`src/rtl/gpio_in_capture.sv`:
```
// gpio_in_capture: Wishbone GPIO input block.
// Each pin is synchronised, debounced and edge-detected. Captured edges are
// held in a sticky write-1-to-clear register. A level interrupt is raised
// while any captured edge is pending and unmasked.
// Register map (word offsets): 0x0 IN, 0x4 EDGE, 0x8 MASK, 0xC CFG.
// CFG layout: [WIDTH-1:0] enables rising-edge capture and [16+WIDTH-1:16]
// enables falling-edge capture. Pins 16 and above have no CFG slot of their
// own; they always capture rising edges and never falling edges.
module gpio_in_capture #(
    parameter int WIDTH           = 4,
    parameter int DEBOUNCE_CYCLES = 50000
) (
    input  logic             clk,
    input  logic             rst,
    input  logic [WIDTH-1:0] gpio_i,
    input  logic             wb_cyc_i,
    input  logic             wb_stb_i,
    input  logic             wb_we_i,
    input  logic [31:0]      wb_adr_i,
    input  logic [3:0]       wb_sel_i,
    input  logic [31:0]      wb_dat_i,
    output logic [31:0]      wb_dat_o,
    output logic             wb_ack_o,
    output logic             irq_o
);

    localparam int CNT_W = $clog2(DEBOUNCE_CYCLES + 1);
    localparam int FALL_W = (WIDTH > 16) ? 16 : WIDTH;
    // The debounced level flips on the edge where the count would reach
    // DEBOUNCE_CYCLES, so compare against one less.
    localparam logic [CNT_W-1:0] CNT_LAST = CNT_W'(DEBOUNCE_CYCLES - 1);

    logic [WIDTH-1:0]  sync1_reg;
    logic [WIDTH-1:0]  sync2_reg;
    logic [WIDTH-1:0]  in_vec;
    logic [WIDTH-1:0]  edge_vec;
    logic [WIDTH-1:0]  mask_vec;
    logic [WIDTH-1:0]  rise_vec;
    logic [FALL_W-1:0] fall_vec;
    logic [31:0]       byte_en;
    logic [31:0]       rd_data;
    logic [1:0]        reg_sel;
    logic              wb_req;
    logic              wr_req;
    logic              wr_edge;
    logic              wr_mask;
    logic              wr_cfg;
    logic              unused_ok;

    // A new request is accepted only while no ack is outstanding, so strobes
    // held high are serviced every other cycle.
    assign reg_sel = wb_adr_i[3:2];
    assign wb_req  = wb_cyc_i & wb_stb_i & ~wb_ack_o;
    assign wr_req  = wb_req & wb_we_i;
    assign wr_edge = wr_req & (reg_sel == 2'd1);
    assign wr_mask = wr_req & (reg_sel == 2'd2);
    assign wr_cfg  = wr_req & (reg_sel == 2'd3);

    // Only address bits [3:2] are decoded. Data and lane bits beyond WIDTH
    // have no storage behind them.
    assign unused_ok = ^{wb_adr_i[31:4], wb_adr_i[1:0], wb_dat_i, byte_en};

    // Expand the byte selects to one enable per data bit.
    genvar gi;
    generate
        for (gi = 0; gi < 32; gi++) begin : g_byte_en
            assign byte_en[gi] = wb_sel_i[gi / 8];
        end
    endgenerate

    // Two-flop synchroniser on every raw pin.
    always_ff @(posedge clk or negedge rst) begin
        if (!rst) begin
            sync1_reg <= '0;
            sync2_reg <= '0;
        end else begin
            sync1_reg <= gpio_i;
            sync2_reg <= sync1_reg;
        end
    end

    generate
        for (gi = 0; gi < WIDTH; gi++) begin : g_bit
            logic [CNT_W-1:0] cnt_reg;
            logic             in_reg;
            logic             edge_reg;
            logic             mask_reg;
            logic             rise_en;
            logic             fall_en;
            logic             change;
            logic             set_edge;
            logic             clr_edge;

            // The debounced level flips this cycle.
            assign change   = (sync2_reg[gi] != in_reg) && (cnt_reg == CNT_LAST);
            assign set_edge = change & ((sync2_reg[gi] & rise_en) |
                                        (~sync2_reg[gi] & fall_en));
            assign clr_edge = wr_edge & byte_en[gi] & wb_dat_i[gi];

            // Debounce: count consecutive mismatching cycles. Any return to the
            // current level restarts the count.
            always_ff @(posedge clk or negedge rst) begin
                if (!rst) begin
                    cnt_reg <= '0;
                    in_reg  <= 1'b0;
                end else if (sync2_reg[gi] == in_reg) begin
                    cnt_reg <= '0;
                end else if (cnt_reg == CNT_LAST) begin
                    in_reg  <= sync2_reg[gi];
                    cnt_reg <= '0;
                end else begin
                    cnt_reg <= cnt_reg + 1'b1;
                end
            end

            // Sticky edge flag. A hardware set takes priority over a
            // software clear in the same cycle.
            always_ff @(posedge clk or negedge rst) begin
                if (!rst) begin
                    edge_reg <= 1'b0;
                end else if (set_edge) begin
                    edge_reg <= 1'b1;
                end else if (clr_edge) begin
                    edge_reg <= 1'b0;
                end
            end

            // Interrupt mask bit, written through its byte lane.
            always_ff @(posedge clk or negedge rst) begin
                if (!rst) begin
                    mask_reg <= 1'b0;
                end else if (wr_mask && byte_en[gi]) begin
                    mask_reg <= wb_dat_i[gi];
                end
            end

            if (gi < 16) begin : g_cfg
                // Per-pin rise/fall capture enables. At reset every pin
                // captures rising edges only.
                always_ff @(posedge clk or negedge rst) begin
                    if (!rst) begin
                        rise_en <= 1'b1;
                        fall_en <= 1'b0;
                    end else if (wr_cfg) begin
                        if (byte_en[gi]) begin
                            rise_en <= wb_dat_i[gi];
                        end
                        if (byte_en[gi + 16]) begin
                            fall_en <= wb_dat_i[gi + 16];
                        end
                    end
                end
                assign fall_vec[gi] = fall_en;
            end else begin : g_cfg_fixed
                assign rise_en = 1'b1;
                assign fall_en = 1'b0;
            end

            assign in_vec[gi]   = in_reg;
            assign edge_vec[gi] = edge_reg;
            assign mask_vec[gi] = mask_reg;
            assign rise_vec[gi] = rise_en;
        end
    endgenerate

    // Read mux. Unimplemented bits read as zero.
    always_comb begin
        rd_data = '0;
        case (reg_sel)
            2'd0: rd_data[WIDTH-1:0] = in_vec;
            2'd1: rd_data[WIDTH-1:0] = edge_vec;
            2'd2: rd_data[WIDTH-1:0] = mask_vec;
            default: begin
                rd_data[WIDTH-1:0]   = rise_vec;
                rd_data[16 +: FALL_W] = fall_vec;
            end
        endcase
    end

    // Single-cycle ack. Read data is captured at the strobe edge and is held
    // until the next read.
    always_ff @(posedge clk or negedge rst) begin
        if (!rst) begin
            wb_ack_o <= 1'b0;
            wb_dat_o <= '0;
        end else begin
            wb_ack_o <= wb_req;
            if (wb_req && !wb_we_i) begin
                wb_dat_o <= rd_data;
            end
        end
    end

    // Registered level interrupt: any pending edge that is unmasked.
    always_ff @(posedge clk or negedge rst) begin
        if (!rst) begin
            irq_o <= 1'b0;
        end else begin
            irq_o <= |(edge_vec & mask_vec);
        end
    end

endmodule
```
`config.mk`:
```
export PLATFORM = asap7
export DESIGN_NAME = gpio_in_capture
export DESIGN_NICKNAME = d
export VERILOG_FILES = /design/src/rtl/gpio_in_capture.sv
export SDC_FILE = /design/constraint.sdc
export NUM_CORES = 1
export LEC_CHECK = 0
export BUFFER_PORTS_ARGS = -buffer_cell BUFx2_ASAP7_75t_R
export CORE_MARGIN = 2.5
export CORE_UTILIZATION = 30
export CORNER = BC
export CTS_BUF_LIST = BUFx16f_ASAP7_75t_R
export CTS_CLUSTER_DIAMETER = 15
export DETAILED_ROUTE_END_ITERATION = 8
export HOLD_SLACK_MARGIN = 2.0
export PLACE_DENSITY_LB_ADDON = 0.12
export SYNTH_ARGS = -nofsm -noshare
export SYNTH_HDL_FRONTEND = slang
export SYNTH_SLANG_ARGS = --single-unit
```
`constraint.sdc`:
```
# times in ps, capacitances in fF
create_clock -name clk -period 210 [get_ports clk]
set_clock_uncertainty 15 [all_clocks]
set_input_delay 63 -clock clk [delete_from_list [all_inputs] [get_ports clk]]
set_output_delay 63 -clock clk [all_outputs]
set_load 1 [all_outputs]
```
After elaboration in Yosys (flattened, before gate mapping)
Index checks and enable logic that the tools add are counted.
{"block": "word_totals", "input_bits": 77, "out_inout_bits": 34, "elab_cells": 123, "reg_bits": 102}
{"block": "classes", "addsub": 4, "n_reduce_logical": 20, "n_eq_ne": 15, "n_mux": 18, "bitwise": 37}
{"op": "$mux 16", "n": 8}
{"op": "$add 16x1->16 const B", "n": 4}
{"op": "$eq 16x16->1 const B", "n": 4}
{"op": "$and 1x1->1", "n": 23}
{"op": "$pmux 4 s3", "n": 1}
{"op": "$reduce_and 2->1", "n": 6}
{"op": "$not 1->1", "n": 9}
{"op": "$mux 1", "n": 8}
{"op": "$reduce_bool 2->1", "n": 4}
{"op": "$logic_and 1x1->1", "n": 6}
{"op": "$and 4x4->4", "n": 1}
{"op": "$eq 1x1->1", "n": 4}
{"op": "$eq 2x2->1 const B", "n": 2}
{"op": "$mux 4", "n": 1}
{"op": "$ne 1x1->1", "n": 4}
{"op": "$or 1x1->1", "n": 4}
{"op": "$reduce_or 4->1", "n": 1}
{"op": "$reduce_or 3->1", "n": 1}
{"op": "$eq 2x1->1 const B", "n": 1}
{"op": "$logic_not 2->1", "n": 1}
{"op": "$logic_not 1->1", "n": 1}

Depth between registers and ports, before layout
Gate-level depths: netlist of the first run.
{"block": "logic_depth", "ltp_word": 8, "ltp_mapped": 6, "ltp_nobuf": 4}

Least setup slack after synthesis of the first run
No wires, ideal clock.
{"block": "synth_timing", "path_type": "register to register", "start": "reg g_bit[0].cnt_reg[0]", "end": "reg g_bit[0].cnt_reg[10]", "arrival_ps": 192.2, "required_ps": 180.4, "setup_time_ps": 14.6, "path_buffers": 1, "synth_period_minus_slack_ps": 221.8, "path_stages_with_launch": 6, "path_slack_ps": -11.8, "path_cell_list": "DFFASRHQNx1 > OR5x1 > OR4x1 > BUFx2 > XOR2x2 > AND2x2"}
{"block": "synth_via", "elab_chain_len": 3, "word_cells_on_any_way": 4, "classes_between": "1 x add/sub; 1 x eq/ne; 2 x mux"}
{"element": "start, declared", "line": "84", "text": "logic [CNT_W-1:0] cnt_reg;"}
{"element": "start signal, assigned", "line": "112", "text": "cnt_reg <= cnt_reg + 1'b1;"}
{"element": "$add 16x1->16 or $eq 16x16->1 (tied branches)", "line": "112, 108"}
{"element": "$mux 16 *", "line": "108", "text": "end else if (cnt_reg == CNT_LAST) begin"}
{"element": "$mux 16 *", "line": "106", "text": "end else if (sync2_reg[gi] == in_reg) begin"}
Every way passes the cells marked *; elsewhere a longest branch is shown, timed or not.
A chain may end at the register's enable or synchronous reset.

Final worst setup path of the first run
{"block": "layout_timing", "start": "reg g_bit[2].cnt_reg[3]", "end": "reg g_bit[2].cnt_reg[10]"}
{"block": "layout_via", "elab_chain_len": 3, "word_cells_on_any_way": 4, "classes_between": "1 x add/sub; 1 x eq/ne; 2 x mux"}
{"element": "start, declared", "line": "84"}
{"element": "start signal, assigned", "line": "112"}
{"element": "$add 16x1->16 or $eq 16x16->1 (tied branches)", "line": "112, 108"}
{"element": "$mux 16 *", "line": "108"}
{"element": "$mux 16 *", "line": "106"}
Marks and branches as above.

==> results of run 1 <==
## per-stage QoR
step	std cells	TNS, ps	utilization [%]	cell area (sq um)
2_1_floorplan	607	-2.87	-	80.3
3_3_place_gp	758	0	35.9	86.9
3_5_place_dp	758	0	35.9	86.9
4_1_cts	774	0	37.3	90.3
5_1_grt	776	0	37.4	90.4
6_report	776	0	37.4	90.4
## worst reg2reg max path: cells and delay by family (launching register included)
family                    cells  stage delay, ps
xor gates and xnor gates      1              28
DFF                           1              51
and+or+nand+nor               3              94
## synth_stat cells
library cell / n / area share, %
TIELOx1: 1 / 0.059
NOR2x1: 17 / 2.0
AND5x1: 1 / 0.16
OR3x1: 32 / 3.7
NOR3x1: 3 / 0.64
INVx1: 34 / 2.0
BUFx4f: 1 / 0.16
XNOR2x2: 4 / 0.86
AO222x2: 2 / 0.47
AND2x2: 26 / 3.0
AND3x2: 1 / 0.14
TIEHIx1: 1 / 0.059
OAI21x1: 32 / 5.0
OR5x1: 11 / 1.7
BUFx2: 34 / 3.3
AO21x1: 19 / 2.2
OA31x2: 2 / 0.59
AOI21x1: 10 / 1.6
OR4x1: 18 / 2.5
DFFASRHQNx1: 102 / 52
OA22x2: 2 / 0.39
BUFx6f: 1 / 0.20
AND4x1: 2 / 0.27
OR2x4: 1 / 0.16
OR3x4: 3 / 0.53
OA21x2: 10 / 1.4
XOR2x2: 14 / 3.0
OR5x2: 1 / 0.18
AND3x1: 38 / 4.4
OR2x2: 6 / 0.70
NAND2x1: 39 / 4.6
OA211x2: 12 / 1.9
OR4x2: 3 / 0.47
## worst paths after layout
path                                     start                    to  slack [ps]  depth (start not counted)
max                        g_bit[2].cnt_reg[3]  g_bit[2].cnt_reg[10]           6                          4
min                                  gpio_i[3]          sync1_reg[3]           8                          1
max reg2reg                g_bit[2].cnt_reg[3]  g_bit[2].cnt_reg[10]           6                          4
min reg2reg                       sync1_reg[0]          sync2_reg[0]          15                          1
max in group asynchronous                  rst           wb_dat_o[0]         107                          2
min in group asynchronous                  rst   g_bit[1].cnt_reg[3]          13                          1
## routing by layer
metal  vias up  track usage, %  part of all wire (%)
M1        1875               -                     -
M2        2804            10.2                    46
M3         160            7.16                    43
M4          30            1.61                   7.5
M5           0            1.47                   3.3
M6           0               0                     0
M7           -               0                     0
## layout make-up
type	count	area [sq um]	share of cell area [%]
tap	114	3.32	3.68
inverter	34	1.49	1.64
clock buffer	9	2.89	3.19
multi-input combinational	309	31.8	35.2
clock inverter	7	0.496	0.548
timing repair buffer	75	6.24	6.90
tie	126	5.51	6.09
sequential	102	38.7	42.8
## power groups by stage
stage          clock network (W)  logic, W  registers (W)
2_1_floorplan                  0  0.000159       0.000612
3_3_place_gp                   0  0.000220       0.000616
3_5_place_dp                   0  0.000221       0.000616
4_1_cts                 0.000719  0.000222       0.000607
5_1_grt                 0.000739  0.000236       0.000610
6_report                0.000704  0.000220       0.000606
## cell families (layout without fill, tap and decap cells)
family                    Yosys count  in the layout  synth area share [%]
buffers and inverters              70            125                  5.66
other                               2            126                 0.117
AOI/OAI and AO/OA                  89             89                  13.5
xor gates and xnor gates           18             18                  3.86
DFF                               102            102                  51.7
and+or+nand+nor                   202            202                  25.2
## cell usage in the layout (no fill, tap or decap), types with 6 or more instances in the layout
cell / count
AND2x2: 26
OAI21x1: 32
INVx1: 36
NAND2x1: 39
OA211x2: 12
TIELOx1: 24
OR3x1: 32
AND3x1: 38
AO21x1: 19
OA21x2: 10
AOI21x1: 10
XOR2x2: 14
BUFx2: 30
TIEHIx1: 102
OR5x1: 11
OR4x1: 16
OR2x2: 6
DFFASRHQNx1: 102
NOR2x1: 17
BUFx3: 43
BUFx16f: 9
## repair_timing
item	4_1_cts	5_1_grt
resized for setup	1	0
pin swaps	0	2
endpoints found under the setup margin	1	2
setup buffers	0	2
==> impl_metrics.py, run 1 <==
metrics = {
    "timing": {
        "slew_viol_final": 0,
        "hold_violations": 0,
        "timing.slew.headroom_pct": 80.7,
        "fin_crit_sh_pct": 97.2,
        "worstMarginPinSlew_ps": 61.8,
        "setup_viol": 0,
        "rsz0062_at_grt": "false",
        "period_minus_slack_ps": 204,
        "fmax_ghz": 4.90,
        "fin_ws_ps": 5.96,
        "hold_ws_ps": 7.60,
    },
    "critical_path": {
        "cp.required_ps": 218,
        "criticalPathCategory": "flop to flop",
        "critical_path.cell_chain": "OR4x1 -> OR5x1 -> XOR2x2 -> AND2x2",
        "cp-start-kind": "flop",
        "crit_path_end_kind": "flop",
        "slowest_stage": "DFFASRHQNx1",
        "cpPeakStageDelay_ps": 51,
        "critical_path_buf_inv_count": 0,
        "arrival_ps": 212,
        "cpLargestDelayFamily": "simple AND/OR/NAND/NOR gates",
        "crit_path_max_fanout": 4,
    },
    "synth": {
        "ys_ff_latch": 102,
        "yosysWarnings": 1,
        "syn_avg_cell_area_sq_um": 0.155,
        "syn_inst": 483,
        "seq_area_frac_synth_pct": 51.7,
        "synth_cell_types": 33,
        "syn-cell-area_sq_um": 74.8,
    },
    "layout": {
        "fillers": 1209,
        "drive_gt1_share_pct": 26.9,
        "largest_reg_flops": 64,
        "area_growth_pct": 20.9,
        "nNetsFinal": 734,
        "antennaDiodeCount": 0,
    },
    "floorplanning": {
        "die_w_um": 20.8,
        "dieHeight_um": 20.8,
        "die-area_sq_um": 432,
        "rows": 57,
        "initial_core_util_pct": 30.9,
        "io_pins": 111,
        "core_area_sq_um": 242,
    },
    "clock_tree": {
        "clock-sinks": 102,
        "cts_root_buf": "BUFx16f",
        "cts_tree": "done",
        "clockBufferDepth": 2,
        "holdBufCountCts": 0,
        "clk_latency_ps": 39,
        "cts.reportedPaths.clkPinSlew_ps": 10,
        "h-tree-depth": 3,
        "cts-buffers-inserted": 9,
    },
    "routing": {
        "wl_m4_um": 110,
        "firstDrtPassIters": 4,
        "wire_per_inst_um": 1.90,
        "drt-initial-drc-count": 140,
        "viasPerCell": 6.27,
        "drcViolationCount": 0,
        "wl_m2_um": 674,
        "drt_wl_total_mm": 1.47,
        "postRouteAntennaNets": 0,
        "m3WireLength_um": 637,
        "dr_total_vias": 4869,
    },
    "placement": {
        "pre_cts_ws_ps": 1.35,
        "numPortBuffers": 30,
        "dpl.hpwl_mm": 1.12,
        "place_congestion": 0.526,
    },
    "global_route": {
        "grt_max_degree": 28,
        "track_usage_pct": 4.14,
        "first_global_vias": 4477,
        "grt_overflow": 0,
        "grt_pass1_wl_mm": 2.34,
    },
    "pwr": {
        "p_leak_nw": 43.3,
        "peakVddDrop_mv": 8.39,
        "swShare_pct": 30.1,
        "p_seq_share_pct": 39.6,
        "powerDensity_mw_per_mm2": 16900,
        "clock_power_share_pct": 46.0,
        "p_total_w": 0.00153,
        "pwr-share-comb_pct": 14.4,
        "p_switching_w": 0.000461,
        "internal_power_w": 0.00107,
    },
    "flow_run": {
        "cap_violations": 0,
    },
    "worst_hold_path": {
        "min_path_type": "input port to flop",
    },
    "run_status": {
        "status": "complete, no violations",
    },
}
Note: power is estimated with default switching activity, not from simulation.
==> run 2, diff against run 1 <==
- RECOVER_POWER: default -> 50
==> impl_metrics.py, run 2 (synthesized netlist as in run 1, its figures left out) <==
metrics = {
    "global_route": {
        "grt_overflow": 0,
        "first_global_vias": 4477,
        "grt_pass1_wl_mm": 2.34,
        "track_usage_pct": 4.14,
        "grt_max_degree": 28,
    },
    "routing": {
        "drt_wl_total_mm": 1.47,
        "dr_total_vias": 4868,
        "drcViolationCount": 0,
        "firstDrtPassIters": 4,
        "drt-initial-drc-count": 136,
        "postRouteAntennaNets": 0,
        "wire_per_inst_um": 1.90,
        "viasPerCell": 6.27,
    },
    "pwr": {
        "powerDensity_mw_per_mm2": 16900,
        "p_leak_nw": 43.2,
        "peakVddDrop_mv": 8.39,
    },
    "floorplanning": {
        "initial_core_util_pct": 30.9,
        "die-area_sq_um": 432,
        "dieHeight_um": 20.8,
        "rows": 57,
        "core_area_sq_um": 242,
        "die_w_um": 20.8,
        "io_pins": 111,
    },
    "layout": {
        "area_growth_pct": 20.8,
        "drive_gt1_share_pct": 26.9,
        "largest_reg_flops": 64,
        "antennaDiodeCount": 0,
        "fillers": 1213,
        "fin_area_sq_um": 90.3,
        "multi_input_area_sq_um": 31.8,
        "seqCellArea_sq_um": 38.7,
        "final_cell_mix": "102 x DFFASRHQNx1, 102 x TIEHIx1, 40 x BUFx3",
        "nNetsFinal": 734,
    },
    "placement": {
        "numPortBuffers": 30,
        "pre_cts_ws_ps": 1.35,
        "placed_area_sq_um": 86.9,
        "place_congestion": 0.526,
        "dpl.hpwl_mm": 1.12,
    },
    "critical_path": {
        "criticalPathCategory": "flop to flop",
        "slowest_stage": "DFFASRHQNx1",
        "cp-start-kind": "flop",
        "critical_path.cell_chain": "OR4x1 -> OR5x1 -> XOR2x2 -> AND2x2",
        "cp.required_ps": 218,
        "cpPeakStageDelay_ps": 51,
        "crit_path_end_kind": "flop",
        "arrival_ps": 212,
        "crit_path_max_fanout": 4,
    },
    "timing": {
        "fin_crit_sh_pct": 97.2,
        "fmax_ghz": 4.90,
        "period_minus_slack_ps": 204,
        "hold_ws_ps": 7.60,
        "slew_viol_final": 0,
        "worstMarginPinSlew_ps": 87.1,
        "hold_violations": 0,
        "fin_ws_ps": 5.96,
        "timing.slew.headroom_pct": 72.8,
        "rsz0062_at_grt": "false",
        "setup_viol": 0,
    },
    "clock_tree": {
        "cts_tree": "done",
        "h-tree-depth": 3,
        "cts-buffers-inserted": 9,
        "cts.reportedPaths.clkPinSlew_ps": 10,
        "clockBufferDepth": 2,
        "clock-sinks": 102,
        "cts_root_buf": "BUFx16f",
        "clk_latency_ps": 39,
    },
    "worst_hold_path": {
        "min_path_type": "input port to flop",
    },
    "run_status": {
        "status": "complete, no violations",
    },
    "flow_run": {
        "cap_violations": 0,
    },
}
[run 2: area by class of cell]
class / count / share of cell area [%]
Tie cell: 126 / 6.10
Multi-Input combinational cell: 309 / 35.2
Clock inverter: 7 / 0.549
Tap cell: 114 / 3.68
Sequential cell: 102 / 42.8
Timing Repair Buffer: 75 / 6.78
Inverter: 34 / 1.65
Clock buffer: 9 / 3.20
[run 2: through the flow]
stage	utilization, %	setup TNS [ps]	cells	total power [W]
2_1_floorplan	-	-2.87	607	0.000771
3_3_place_gp	35.9	0	758	0.000836
3_5_place_dp	35.9	0	758	0.000837
4_1_cts	37.3	0	774	0.00155
5_1_grt	37.3	0	776	0.00158
6_report	37.3	0	776	0.00153
[run 2: power breakdown]
group	switching (W)	total (W)	internal [W]
registers	0.0000501	0.000606	0.000556
logic	0.000111	0.000219	0.000108
clock network	0.000300	0.000705	0.000405
[run 2: timing repair]
action,in CTS,in global routing
endpoints found under the setup margin,1,2
hold endpoints to repair,0,0
gates resized for setup,1,0
pin swaps,0,2
setup buffers,0,2
hold buffers,0,0
[run 2: worst max-delay path, delay by kind of cell (launching register included)]
family | cells | cell delay, ps
and+or+nand+nor | 3 | 93
DFF | 1 | 51
xor gates and xnor gates | 1 | 28
[run 2: path summary, 6_finish.rpt]
check / startpoint / end / slack, ps / cells past startpoint
worst max-delay path: g_bit[2].cnt_reg[3] / g_bit[2].cnt_reg[10] / 6 / 4
min in group asynchronous: rst / g_bit[1].cnt_reg[3] / 13 / 1
worst max register to register: g_bit[2].cnt_reg[3] / g_bit[2].cnt_reg[10] / 6 / 4
worst min register to register: sync1_reg[0] / sync2_reg[0] / 15 / 1
max in group asynchronous: rst / g_bit[2].rise_en / 88 / 2
worst min-delay path: gpio_i[3] / sync1_reg[3] / 8 / 1
[run 2: per-layer routing]
layer,global-route usage (%),wire length [um],up-vias
M1,-,-,1875
M2,10.2,673,2803
M3,7.16,638,160
M4,1.61,110,30
M5,1.47,49,0
M6,0,0,0
M7,0,0,-
